<file path="src/rtl/id_ex_stage_reg.sv">
// -----------------------------------------------------------------------------
// id_ex_stage_reg
//
// Decode-to-execute pipeline register of the MIPS pipeline.
//   * Captures the decode control word and operand data into EX, one cycle
//     after they appear in ID.
//   * Detects load-use hazards against the instruction in EX. It raises stall_o
//     for one cycle and inserts a single bubble.
//   * Holds a multi-cycle MUL in EX for MUL_LAT cycles. A small down-counter
//     tracks the remaining hold cycles.
//   * Discards EX contents on a flush resolved in EX (taken branch, j, jr).
//     The flush also aborts a MUL hold.
//
// Parameters
//   BIT_WIDTH  datapath width
//   BIT_SEL    ALUControl is BIT_SEL+1 bits wide
//   MUL_LAT    EX occupancy of a MUL in cycles (>= 1)
//
// Ports
//   clk, rst                  clock (rising edge), async active-low reset
//   id_valid                  decode holds a valid instruction
//   id_<ctrl>                 decode control bits, RegDst, ALUControl
//   id_rs/rt/rd/shamt         instruction fields
//   id_rd1/rd2/imm/pc4        operands, sign-extended immediate, PC+4
//   ex_flush                  taken branch / jump / jr resolved in EX
//   ex_<same as id_>          registered copies for the EX stage
//   ex_valid                  EX holds a real instruction
//   ex_wr_reg                 decoded destination register
//   ex_adv                    EX contents move to MEM at the next edge
//   stall_o                   hold PC and IF/ID this cycle
//   stall_cnt                 free-running count of stalled cycles (wraps)
// -----------------------------------------------------------------------------
module id_ex_stage_reg #(
  parameter int BIT_WIDTH = 32,
  parameter int BIT_SEL   = 3,
  parameter int MUL_LAT   = 4
) (
  input  logic                 clk,
  input  logic                 rst,

  input  logic                 id_valid,
  input  logic                 id_RegWrite,
  input  logic                 id_Branch,
  input  logic                 id_MemWrite,
  input  logic                 id_jump,
  input  logic                 id_jregister,
  input  logic                 id_ALUSrcA,
  input  logic                 id_ALUSrcB,
  input  logic                 id_MemtoReg,
  input  logic [1:0]           id_RegDst,
  input  logic [BIT_SEL:0]     id_ALUControl,
  input  logic [4:0]           id_rs,
  input  logic [4:0]           id_rt,
  input  logic [4:0]           id_rd,
  input  logic [4:0]           id_shamt,
  input  logic [BIT_WIDTH-1:0] id_rd1,
  input  logic [BIT_WIDTH-1:0] id_rd2,
  input  logic [BIT_WIDTH-1:0] id_imm,
  input  logic [BIT_WIDTH-1:0] id_pc4,

  input  logic                 ex_flush,

  output logic                 ex_RegWrite,
  output logic                 ex_Branch,
  output logic                 ex_MemWrite,
  output logic                 ex_jump,
  output logic                 ex_jregister,
  output logic                 ex_ALUSrcA,
  output logic                 ex_ALUSrcB,
  output logic                 ex_MemtoReg,
  output logic [1:0]           ex_RegDst,
  output logic [BIT_SEL:0]     ex_ALUControl,
  output logic [4:0]           ex_rs,
  output logic [4:0]           ex_rt,
  output logic [4:0]           ex_rd,
  output logic [4:0]           ex_shamt,
  output logic [BIT_WIDTH-1:0] ex_rd1,
  output logic [BIT_WIDTH-1:0] ex_rd2,
  output logic [BIT_WIDTH-1:0] ex_imm,
  output logic [BIT_WIDTH-1:0] ex_pc4,

  output logic                 ex_valid,
  output logic [4:0]           ex_wr_reg,
  output logic                 ex_adv,
  output logic                 stall_o,
  output logic [15:0]          stall_cnt
);

  // The counter must hold MUL_LAT-1. It is never narrower than 3 bits.
  localparam int CNT_W    = ($clog2(MUL_LAT) > 3) ? $clog2(MUL_LAT) : 3;
  localparam int MUL_LOAD = MUL_LAT - 1;
  localparam int ALU_MUL  = 9;

  // Everything that lives in EX, packed so a bubble is simply all-zero.
  typedef struct packed {
    logic                 valid;
    logic                 reg_write;
    logic                 branch;
    logic                 mem_write;
    logic                 jump;
    logic                 jregister;
    logic                 alu_src_a;
    logic                 alu_src_b;
    logic                 mem_to_reg;
    logic [1:0]           reg_dst;
    logic [BIT_SEL:0]     alu_control;
    logic [4:0]           rs;
    logic [4:0]           rt;
    logic [4:0]           rd;
    logic [4:0]           shamt;
    logic [BIT_WIDTH-1:0] rd1;
    logic [BIT_WIDTH-1:0] rd2;
    logic [BIT_WIDTH-1:0] imm;
    logic [BIT_WIDTH-1:0] pc4;
    logic [4:0]           wr_reg;
  } ex_word_t;

  // RUN: no MUL hold pending. MUL_BUSY: cnt_reg != 0.
  // The state is kept in step with the counter.
  typedef enum logic {
    RUN      = 1'b0,
    MUL_BUSY = 1'b1
  } state_t;

  ex_word_t         ex_reg;
  ex_word_t         ex_next;
  ex_word_t         id_word;
  state_t           state_reg;
  state_t           state_next;
  logic [CNT_W-1:0] cnt_reg;
  logic [CNT_W-1:0] cnt_next;
  logic [15:0]      stall_cnt_reg;

  logic [4:0]       id_wr_reg;
  logic             id_uses_rt;
  logic             id_is_mul;
  logic             load_use;
  logic             mul_hold;

  // ---------------------------------------------------------------------------
  // Decode-side helpers
  // ---------------------------------------------------------------------------
  always_comb begin
    id_wr_reg = 5'd0;
    case (id_RegDst)
      2'd0:    id_wr_reg = id_rt;
      2'd1:    id_wr_reg = id_rd;
      2'd2:    id_wr_reg = 5'd31;
      default: id_wr_reg = 5'd0;
    endcase
  end

  // rt is a source unless the immediate replaces it as ALU operand B.
  // Stores and branches read rt regardless of ALUSrcB.
  assign id_uses_rt = ~id_ALUSrcB | id_MemWrite | id_Branch;
  assign id_is_mul  = (id_ALUControl == ALU_MUL[BIT_SEL:0]);

  always_comb begin
    id_word             = '0;
    id_word.valid       = id_valid;
    id_word.reg_write   = id_RegWrite;
    id_word.branch      = id_Branch;
    id_word.mem_write   = id_MemWrite;
    id_word.jump        = id_jump;
    id_word.jregister   = id_jregister;
    id_word.alu_src_a   = id_ALUSrcA;
    id_word.alu_src_b   = id_ALUSrcB;
    id_word.mem_to_reg  = id_MemtoReg;
    id_word.reg_dst     = id_RegDst;
    id_word.alu_control = id_ALUControl;
    id_word.rs          = id_rs;
    id_word.rt          = id_rt;
    id_word.rd          = id_rd;
    id_word.shamt       = id_shamt;
    id_word.rd1         = id_rd1;
    id_word.rd2         = id_rd2;
    id_word.imm         = id_imm;
    id_word.pc4         = id_pc4;
    id_word.wr_reg      = id_wr_reg;
  end

  // ---------------------------------------------------------------------------
  // Hazard / hold detection
  // ---------------------------------------------------------------------------
  // Load in EX whose result is needed by the instruction in ID. A write to r0
  // carries no data, so it never stalls.
  assign load_use = ex_reg.valid & ex_reg.mem_to_reg & ex_reg.reg_write &
                    (ex_reg.wr_reg != 5'd0) & id_valid &
                    ((ex_reg.wr_reg == id_rs) |
                     (id_uses_rt & (ex_reg.wr_reg == id_rt)));

  assign mul_hold = (state_reg == MUL_BUSY);

  // A flush makes the stall moot: the ID instruction is on the squashed path
  // or gets refetched, and EX is emptied anyway.
  assign stall_o  = ~ex_flush & (mul_hold | load_use);
  assign ex_adv   = ex_reg.valid & ~mul_hold;

  // ---------------------------------------------------------------------------
  // Next-state logic. Priority: flush, hold, bubble, capture.
  // ---------------------------------------------------------------------------
  always_comb begin
    ex_next  = ex_reg;
    cnt_next = cnt_reg;

    if (ex_flush) begin
      ex_next  = '0;
      cnt_next = '0;
    end else if (mul_hold) begin
      cnt_next = cnt_reg - CNT_W'(1);
    end else if (load_use) begin
      ex_next = '0;
    end else if (id_valid) begin
      ex_next = id_word;
      if (id_is_mul && (MUL_LAT > 1)) begin
        cnt_next = MUL_LOAD[CNT_W-1:0];
      end
    end else begin
      ex_next = '0;
    end

    state_next = (cnt_next != '0) ? MUL_BUSY : RUN;
  end

  // ---------------------------------------------------------------------------
  // Registers
  // ---------------------------------------------------------------------------
  always_ff @(posedge clk or negedge rst) begin
    if (!rst) begin
      ex_reg        <= '0;
      cnt_reg       <= '0;
      state_reg     <= RUN;
      stall_cnt_reg <= 16'd0;
    end else begin
      ex_reg    <= ex_next;
      cnt_reg   <= cnt_next;
      state_reg <= state_next;
      if (stall_o) begin
        stall_cnt_reg <= stall_cnt_reg + 16'd1;
      end
    end
  end

  // ---------------------------------------------------------------------------
  // Outputs
  // ---------------------------------------------------------------------------
  assign ex_valid      = ex_reg.valid;
  assign ex_RegWrite   = ex_reg.reg_write;
  assign ex_Branch     = ex_reg.branch;
  assign ex_MemWrite   = ex_reg.mem_write;
  assign ex_jump       = ex_reg.jump;
  assign ex_jregister  = ex_reg.jregister;
  assign ex_ALUSrcA    = ex_reg.alu_src_a;
  assign ex_ALUSrcB    = ex_reg.alu_src_b;
  assign ex_MemtoReg   = ex_reg.mem_to_reg;
  assign ex_RegDst     = ex_reg.reg_dst;
  assign ex_ALUControl = ex_reg.alu_control;
  assign ex_rs         = ex_reg.rs;
  assign ex_rt         = ex_reg.rt;
  assign ex_rd         = ex_reg.rd;
  assign ex_shamt      = ex_reg.shamt;
  assign ex_rd1        = ex_reg.rd1;
  assign ex_rd2        = ex_reg.rd2;
  assign ex_imm        = ex_reg.imm;
  assign ex_pc4        = ex_reg.pc4;
  assign ex_wr_reg     = ex_reg.wr_reg;
  assign stall_cnt     = stall_cnt_reg;

endmodule
</file>
<file path="config.mk">
export PLATFORM = ihp-sg13g2
export DESIGN_NAME = id_ex_stage_reg
export DESIGN_NICKNAME = d
export VERILOG_FILES = /design/src/rtl/id_ex_stage_reg.sv
export SDC_FILE = /design/constraint.sdc
export NUM_CORES = 1
export LEC_CHECK = 0
export BUFFER_PORTS_ARGS = -buffer_cell sg13g2_buf_4
export CAP_MARGIN = 25
export CORE_UTILIZATION = 30
export CTS_BUF_LIST = sg13g2_buf_16
export CTS_CLUSTER_DIAMETER = 200
export CTS_CLUSTER_SIZE = 8
export DETAILED_ROUTE_END_ITERATION = 6
export SLEW_MARGIN = 10
export SYNTH_ARGS = -nofsm -noshare
export SYNTH_HDL_FRONTEND = slang
export SYNTH_SLANG_ARGS = --single-unit
</file>
<file path="constraint.sdc">
create_clock -name clk -period 1.8 [get_ports clk]
set_clock_uncertainty 0.2 [all_clocks]
set_input_delay 0.36 -clock clk [delete_from_list [all_inputs] [get_ports clk]]
set_output_delay 0.36 -clock clk [all_outputs]
set_load 0.01 [all_outputs]
</file>
<file path="ihp-sg13g2_excerpts/config.mk">
# Some lines of ihp-sg13g2/config.mk
# A value set with ?= is a default, which the design's own settings replace.
export DONT_USE_CELLS += \
sg13g2_lgcp_1 \
sg13g2_sighold \
sg13g2_slgcp_1 \
sg13g2_dfrbp_2
export CORE_MARGIN ?= 17.5
export PLACE_DENSITY ?= 0.65
export MIN_ROUTING_LAYER    ?= Metal2
export MAX_ROUTING_LAYER    ?= Metal5
</file>
<file path="ihp-sg13g2_excerpts/tech.lef">
# Some lines of ihp-sg13g2/lef/sg13g2_tech.lef
LAYER Metal2
  TYPE ROUTING ;
  DIRECTION VERTICAL ;
  PITCH 0.48 ;
  WIDTH 0.20 ;
END Metal2
LAYER Metal3
  TYPE ROUTING ;
  DIRECTION HORIZONTAL ;
  PITCH 0.42 ;
  WIDTH 0.20 ;
END Metal3
LAYER Metal4
  TYPE ROUTING ;
  DIRECTION VERTICAL ;
  PITCH 0.48 ;
  WIDTH 0.20 ;
END Metal4
LAYER Metal5
  TYPE ROUTING ;
  DIRECTION HORIZONTAL ;
  PITCH 0.42 ;
  WIDTH 0.20 ;
END Metal5
# Some lines of ihp-sg13g2/lef/sg13g2_stdcell.lef
SITE CoreSite
  CLASS CORE ;
  SIZE 0.48 BY 3.78 ;
END CoreSite
</file>
<file path="ihp-sg13g2_excerpts/setRC.tcl">
# Some lines of ihp-sg13g2/setRC.tcl
# Resistance in kohm and capacitance in pF, per um of wire. Final timing uses extracted values instead.
set_layer_rc -layer Metal2 -resistance 2.53519E-03 -capacitance 1.69121E-04
set_layer_rc -layer Metal3 -resistance 1.54329E-03 -capacitance 1.82832E-04
set_layer_rc -layer Metal4 -resistance 6.31424E-04 -capacitance 1.66454E-04
set_layer_rc -layer Metal5 -resistance 6.84051E-04 -capacitance 8.57431E-05
set_wire_rc -signal -resistance 2.07259E-03 -capacitance 1.73072E-04
set_wire_rc -clock -resistance 2.48603E-03 -capacitance 1.44812E-04
</file>
<file path="ihp-sg13g2_excerpts/cells.lib">
/* Parts of the Liberty data used for synthesis and timing (excerpt, values as in the source).
   Cells: for some kinds of gate, the type with the most total area after synthesis. It also covers
   part of the worst setup path after layout. Some of that path's arcs have their delay table, in
   full. Where several tables fit an arc's edges, the slowest sets its delay; tables that set no
   delay on this path are left out. Other cells, attributes and tables are omitted. */
/* ihp-sg13g2/lib/sg13g2_stdcell_typ_1p20V_25C.lib */
library (sg13g2_stdcell_typ_1p20V_25C) {
  delay_model : table_lookup;
  capacitive_load_unit (1,pf);
  leakage_power_unit : "1pW";
  time_unit : "1ns";
  voltage_unit : "1V";
  nom_temperature : 25;
  nom_voltage : 1.2;
  operating_conditions (sg13g2_stdcell_typ_1p20V_25C) {
    process : 1;
    temperature : 25;
    voltage : 1.2;
  }
  lu_table_template (TIMING_DELAY_7x7ds1) {
    variable_1 : input_net_transition;
    variable_2 : total_output_net_capacitance;
  }
  cell (sg13g2_and2_2) {
    area : 10.8864;
    pin (X) {
      direction : "output";
      function : "(A*B)";
      timing () {
        related_pin : "B";
        timing_sense : positive_unate;
        timing_type : combinational;
        cell_rise (TIMING_DELAY_7x7ds1) {
          index_1 ("0.0186, 0.0966, 0.174, 0.3294, 0.6408, 1.263, 2.5074");
          index_2 ("0.001, 0.0468, 0.078, 0.1296, 0.216, 0.36, 0.6");
          values ( \
            "0.0863817, 0.164218, 0.208246, 0.280281, 0.400073, 0.599395, 0.931629", \
            "0.119986, 0.198528, 0.24261, 0.314469, 0.434329, 0.633674, 0.965843", \
            "0.144608, 0.224905, 0.269037, 0.341002, 0.460875, 0.660283, 0.993076", \
            "0.181627, 0.265615, 0.309697, 0.381248, 0.500942, 0.700111, 1.03208", \
            "0.235511, 0.327055, 0.370792, 0.442369, 0.561368, 0.760781, 1.09274", \
            "0.307934, 0.414085, 0.460001, 0.531162, 0.650285, 0.849322, 1.18049", \
            "0.403586, 0.532255, 0.582371, 0.656539, 0.775702, 0.97391, 1.30546" \
          );
        }
      }
    }
    pin (A) {
      direction : "input";
      capacitance : 0.00253864;
    }
    pin (B) {
      direction : "input";
      capacitance : 0.00255322;
    }
  }
  cell (sg13g2_buf_4) {
    area : 14.5152;
    pin (X) {
      direction : "output";
      function : "A";
      timing () {
        related_pin : "A";
        timing_sense : positive_unate;
        timing_type : combinational;
        cell_fall (TIMING_DELAY_7x7ds1) {
          index_1 ("0.0186, 0.0966, 0.174, 0.3294, 0.6408, 1.263, 2.5074");
          index_2 ("0.001, 0.0936, 0.156, 0.2592, 0.432, 0.72, 1.2");
          values ( \
            "0.0624446, 0.126646, 0.162059, 0.219971, 0.3164, 0.47678, 0.744084", \
            "0.0998451, 0.165055, 0.200625, 0.258456, 0.354944, 0.515315, 0.782426", \
            "0.124525, 0.191821, 0.227359, 0.285247, 0.381483, 0.541902, 0.809068", \
            "0.159644, 0.231784, 0.267445, 0.325087, 0.421314, 0.581694, 0.848629", \
            "0.206049, 0.287523, 0.324136, 0.381138, 0.476863, 0.636349, 0.903047", \
            "0.260422, 0.356317, 0.393672, 0.451581, 0.546171, 0.704788, 0.970741", \
            "0.316414, 0.433542, 0.476436, 0.536923, 0.632485, 0.792146, 1.05667" \
          );
        }
      }
    }
    pin (A) {
      direction : "input";
      capacitance : 0.00370215;
    }
  }
  cell (sg13g2_dfrbpq_1) {
    area : 48.9888;
    cell_leakage_power : 510.516;
    pin (Q) {
      direction : "output";
      function : "IQ";
    }
    pin (CLK) {
      direction : "input";
      capacitance : 0.00276968;
    }
    pin (D) {
      direction : "input";
      capacitance : 0.00141962;
    }
    pin (RESET_B) {
      direction : "input";
      capacitance : 0.00508666;
    }
    ff (IQ,IQN) {
      clear : "RESET_B'";
      clocked_on : "CLK";
      next_state : "D";
    }
  }
  cell (sg13g2_inv_1) {
    area : 5.4432;
    cell_leakage_power : 63.0032;
    pin (Y) {
      direction : "output";
      function : "!(A)";
    }
    pin (A) {
      direction : "input";
      capacitance : 0.00286745;
    }
  }
  cell (sg13g2_nand2_1) {
    area : 7.2576;
    cell_leakage_power : 81.2456;
    pin (Y) {
      direction : "output";
      function : "!(A*B)";
    }
    pin (A) {
      direction : "input";
      capacitance : 0.00288593;
    }
    pin (B) {
      direction : "input";
      capacitance : 0.00297812;
    }
  }
  cell (sg13g2_o21ai_1) {
    area : 9.072;
    cell_leakage_power : 126.64;
    pin (Y) {
      direction : "output";
      function : "!((A1+A2)*B1)";
    }
    pin (A1) {
      direction : "input";
      capacitance : 0.00337155;
    }
    pin (A2) {
      direction : "input";
      capacitance : 0.0033406;
    }
    pin (B1) {
      direction : "input";
      capacitance : 0.00320963;
    }
  }
  cell (sg13g2_xor2_1) {
    area : 14.5152;
    pin (X) {
      direction : "output";
      function : "(A^B)";
      timing () {
        related_pin : "B";
        timing_sense : positive_unate;
        timing_type : combinational;
        when : "!A";
        cell_fall (TIMING_DELAY_7x7ds1) {
          index_1 ("0.0186, 0.0966, 0.174, 0.3294, 0.6408, 1.263, 2.5074");
          index_2 ("0.001, 0.0234, 0.039, 0.0648, 0.108, 0.18, 0.3");
          values ( \
            "0.0809645, 0.141876, 0.177067, 0.234528, 0.330408, 0.490294, 0.756544", \
            "0.112178, 0.174534, 0.210026, 0.267472, 0.363279, 0.522967, 0.78912", \
            "0.133433, 0.197358, 0.233275, 0.290774, 0.386687, 0.546587, 0.812502", \
            "0.163567, 0.230612, 0.266597, 0.324382, 0.420676, 0.5805, 0.846538", \
            "0.203263, 0.277128, 0.313833, 0.37142, 0.467291, 0.6271, 0.893498", \
            "0.253888, 0.337879, 0.376417, 0.43392, 0.530161, 0.689753, 0.955462", \
            "0.313236, 0.417072, 0.460775, 0.52154, 0.618794, 0.779204, 1.04564" \
          );
        }
      }
    }
    pin (A) {
      direction : "input";
      capacitance : 0.00574527;
    }
    pin (B) {
      direction : "input";
      capacitance : 0.00513561;
    }
  }
}
</file>
; ---- Use of the excerpt's cells after synthesis
[synth_cells_by_type]
columns = lib_cell, n, area_um2
row1 = dfrbpq_1, 188, 9209.9
row2 = o21ai_1, 198, 1796.3
row3 = nand2_1, 176, 1277.3
row4 = inv_1, 164, 892.7
row5 = xor2_1, 18, 261.3
row6 = buf_4, 3, 43.5
row7 = other types (26), 168, 1720.0
row8 = total, 915, 15201.0

; ---- Slew, load and delay along the final worst setup path
; Extracted parasitics: loads include the wires, and delays are computed at the effective capacitance, not at the whole load.
[layout_launch]
kind = reg2out
launch_clock_arrival_ns = 0.2841
[layout_path_arcs]
columns = lib_cell, arc, edge_in_out, input_wire_delay_ns, in_slew_ns, fanout, output_load_pF, arc_delay_ns
row1 = dfrbpq_2, CLK -> Q, rise -> fall, 0.0000, 0.0217, 2, 0.0174, 0.1905
row2 = xor2_1, B -> X, fall -> fall, 0.0003, 0.0395, 1, 0.0070, 0.1056
row3 = nor4_2, A -> Y, fall -> rise, 0.0000, 0.0629, 1, 0.0124, 0.1938
row4 = a22oi_1, A2 -> Y, rise -> fall, 0.0003, 0.1617, 2, 0.0088, 0.1352
row5 = buf_4, A -> X, fall -> fall, 0.0001, 0.0881, 2, 0.0177, 0.1074
row6 = o21ai_1, A2 -> Y, fall -> rise, 0.0004, 0.0299, 1, 0.0040, 0.0836
row7 = and2_2, B -> X, rise -> rise, 0.0000, 0.0791, 1, 0.0156, 0.1374
row8 = buf_8, A -> X, rise -> rise, 0.0003, 0.0518, 1, 0.0124, 0.0764
[layout_path_end]
t_arrival_ns = 1.3157
required_ns = 1.2400
slack_ns = -0.0757

==> flow_summary.yaml <==
cells_and_area:
  final_cell_mix: "buf_4 (357), o21ai_1 (198), dfrbpq_1 (184), nand2_1 (176), inv_1 (168)"
  layout_commonest_cell: "buf_4"
  syn2layout_area_growth_pct: 55.8
  layout-drive-gt1-share_pct: 33.1
  fin_cells: 1415
  diodes: 0
  multi_input_area_mm2: 0.00455
  seq_area_mm2: 0.00922
  fill_cells: 2882
  finalNetCount: 1579
timing:
  slew_viol_final: 0
  period_minus_slack_ns: 1.88
  tightest_slew_ns: 0.330
  max_freq_mhz: 533
  drv_fanout: 1
  setup_ws_ns: -0.0757
  slew_headroom_pct: 86.8
  setup_viol: 1
  whs_ns: 0.0436
  rsz0062_at_grt: "true"
  finalCritPeriodShare_pct: 104
  hold_viol: 0
pwr:
  p_per_area_mw_per_mm2: 623
  leakage_nw: 1870
  vdd_ir_drop_max_mv: 13.2
  p_total_mw: 14.8
clocking:
  hold_buffers: 0
  cts_buffers: 49
  cts.sinks: 188
  htree_levels: 5
  clk_latency_ns: 0.29
  clockBufferDepth: 3
  path_clk_slew_ns: 0.02
  cts_tree: "built"
  root_buffer: "buf_16"
routing:
  route.detailed.drc: 0
  vias: 7704
  route.metal4.wl_um: 400
  wl_per_cell_um: 30.2
  drtIter0Drc: 444
  ant_nets: 0
  wl_metal3_um: 21400
  totalWireLength_um: 42700
  vias_per_cell: 5.44
  first_pass_iters: 4
  drt-metal2-wl_um: 20900
synth:
  syn_area_mm2: 0.0152
  ys_seq_elements: 188
  synth_cells: 915
  synth_compound_area_share_pct: 12.8
  ys_seq_area_share_pct: 60.6
  synthMuxAreaShare_pct: 0.370
  yosys_warnings: 1
  syn_nets: 1081
  ys_types: 32
  synthFlopType: "dfrbpq_1"
  synth_xor_area_share_pct: 2.01
  avgSynthCellArea_um2: 16.6
  synth-simple-area-share_pct: 14.6
  synth_comb_area_leader: "simple AND/OR/NAND/NOR gates"
critical_path:
  reg2regPathDepth: 7
  arrival_ns: 1.32
  worst_r2r_endpoint: "stall_cnt[8]"
  crit_path_start: "ex_wr_reg[1]"
  r2r_start: "stall_cnt[0]"
  cp-endpoint: "stall_o"
  path_class: "flop to output pin"
  path_max_fanout: 2
  crit_required_ns: 1.24
  worst_setup_path_end_kind: "output pin"
  worstSetupStartpointType: "flop"
  rrSetupSlack_ns: 0.13
grt:
  overflow: 0
  grt_max_degree: 17
  use_metal2_pct: 18.5
  use_metal4_pct: 0.0127
  gr-usage-metal3_pct: 14.8
  track_usage_pct: 8.25
  grt_pass1_wl_um: 63700
  antenna_found_initial: 0
  grt_pass1_vias: 8338
  grt-busiest-layer: "Metal2"
flow_run:
  drv_cap: 0
placement:
  io_buffers: 351
  routabilityCongestion: 0.641
  dp_slack_ns: -0.237
  dp_hpwl_um: 35200
  place_inst: 1356
floorplan:
  rows: 59
  dieArea_mm2: 0.0677
  dieHeight_um: 260
  die_w_um: 260
  ioPinCount: 352
  n_tap_cell: 0
  core-area_mm2: 0.0501
  start_util_pct: 30.3
status:
  violations: "fanout limit, setup timing"
  status: "complete, but fails checks"
min_path:
  hp-class: "input pin to flop"
## cells by family after synthesis
group / count (synthesis)
simple gates: 267
buf+inv: 222
compound gates: 214
flops: 188
xor+xnor: 21
mux: 3
## cell usage after synthesis (all sizes together), types with 6 or more instances
cell / instances / area [um^2]
buf: 58 / 573
and2: 6 / 54.4
inv: 164 / 893
nor2: 9 / 65.3
nand3: 13 / 118
nand3b: 6 / 76.2
nor2b: 8 / 72.6
o21ai: 198 / 1800
dfrbpq: 188 / 9210
nor3: 12 / 109
nand2: 176 / 1280
nand4: 16 / 174
a21oi: 13 / 118
xor2: 18 / 261
## critical path, cell delays in order, from the launching register on
cell and delay [ns]:
dfrbpq_2 0.19, xor2_1 0.11, nor4_2 0.19, a22oi_1 0.14, buf_4 0.11, o21ai_1 0.08, and2_2 0.14, buf_8 0.08
## area by class of cell
| type | count | share of cell area (%) |
|---|---|---|
| Sequential cell | 188 | 38.9 |
| Timing Repair Buffer | 505 | 28.6 |
| Multi-Input combinational cell | 505 | 19.2 |
| Clock buffer | 49 | 9.39 |
| Inverter | 164 | 3.77 |
| Clock inverter | 4 | 0.0920 |
## power breakdown
group          total (mW)  internal (mW)  switching (mW)
combinational        2.56           1.32            1.24
sequential           6.70           6.42           0.277
clock                5.50           3.95            1.55
## metal layers
layer | vias to the layer above | part of all wire [%]
Metal2 | 3564 | 49
Metal4 | 0 | 0.94
Metal3 | 94 | 50
Metal1 | 4046 | -
Metal5 | - | 0
## worst min-delay path by stage
stage / from / endpoint / slack [ns] / depth (start not counted)
floorplan: stall_cnt[15] / stall_cnt[15] / 0.08 / 1
global placement: ex_rd2[16] / ex_rd2[16] / 0.07 / 2
detailed placement: ex_pc4[17] / ex_pc4[17] / 0.08 / 2
CTS: id_imm[8] / ex_imm[8] / 0.003 / 3
global route: id_imm[8] / ex_imm[8] / 0.01 / 3
finish: id_imm[8] / ex_imm[8] / 0.04 / 3
## metrics by stage
| step | TNS, ns | instance area [um^2] | util (%) |
|---|---|---|---|
| 3_5_place_dp | -26.81 | 21200 | 42.3 |
| 3_3_place_gp | -20.37 | 21200 | 42.3 |
| 4_1_cts | -0.108 | 23500 | 46.9 |
| 2_1_floorplan | 0 | 15200 | - |
| 6_report | -0.0757 | 23700 | 47.3 |
| 5_1_grt | -0.206 | 23700 | 47.3 |
## timing repair
item,4_1_cts,5_1_grt
setup endpoints to repair,9,90
endpoints found under the hold margin,0,0
setup buffers,1,7
pin swaps,6,4
resized for setup,8,15
(Power assumes the default switching activity.)
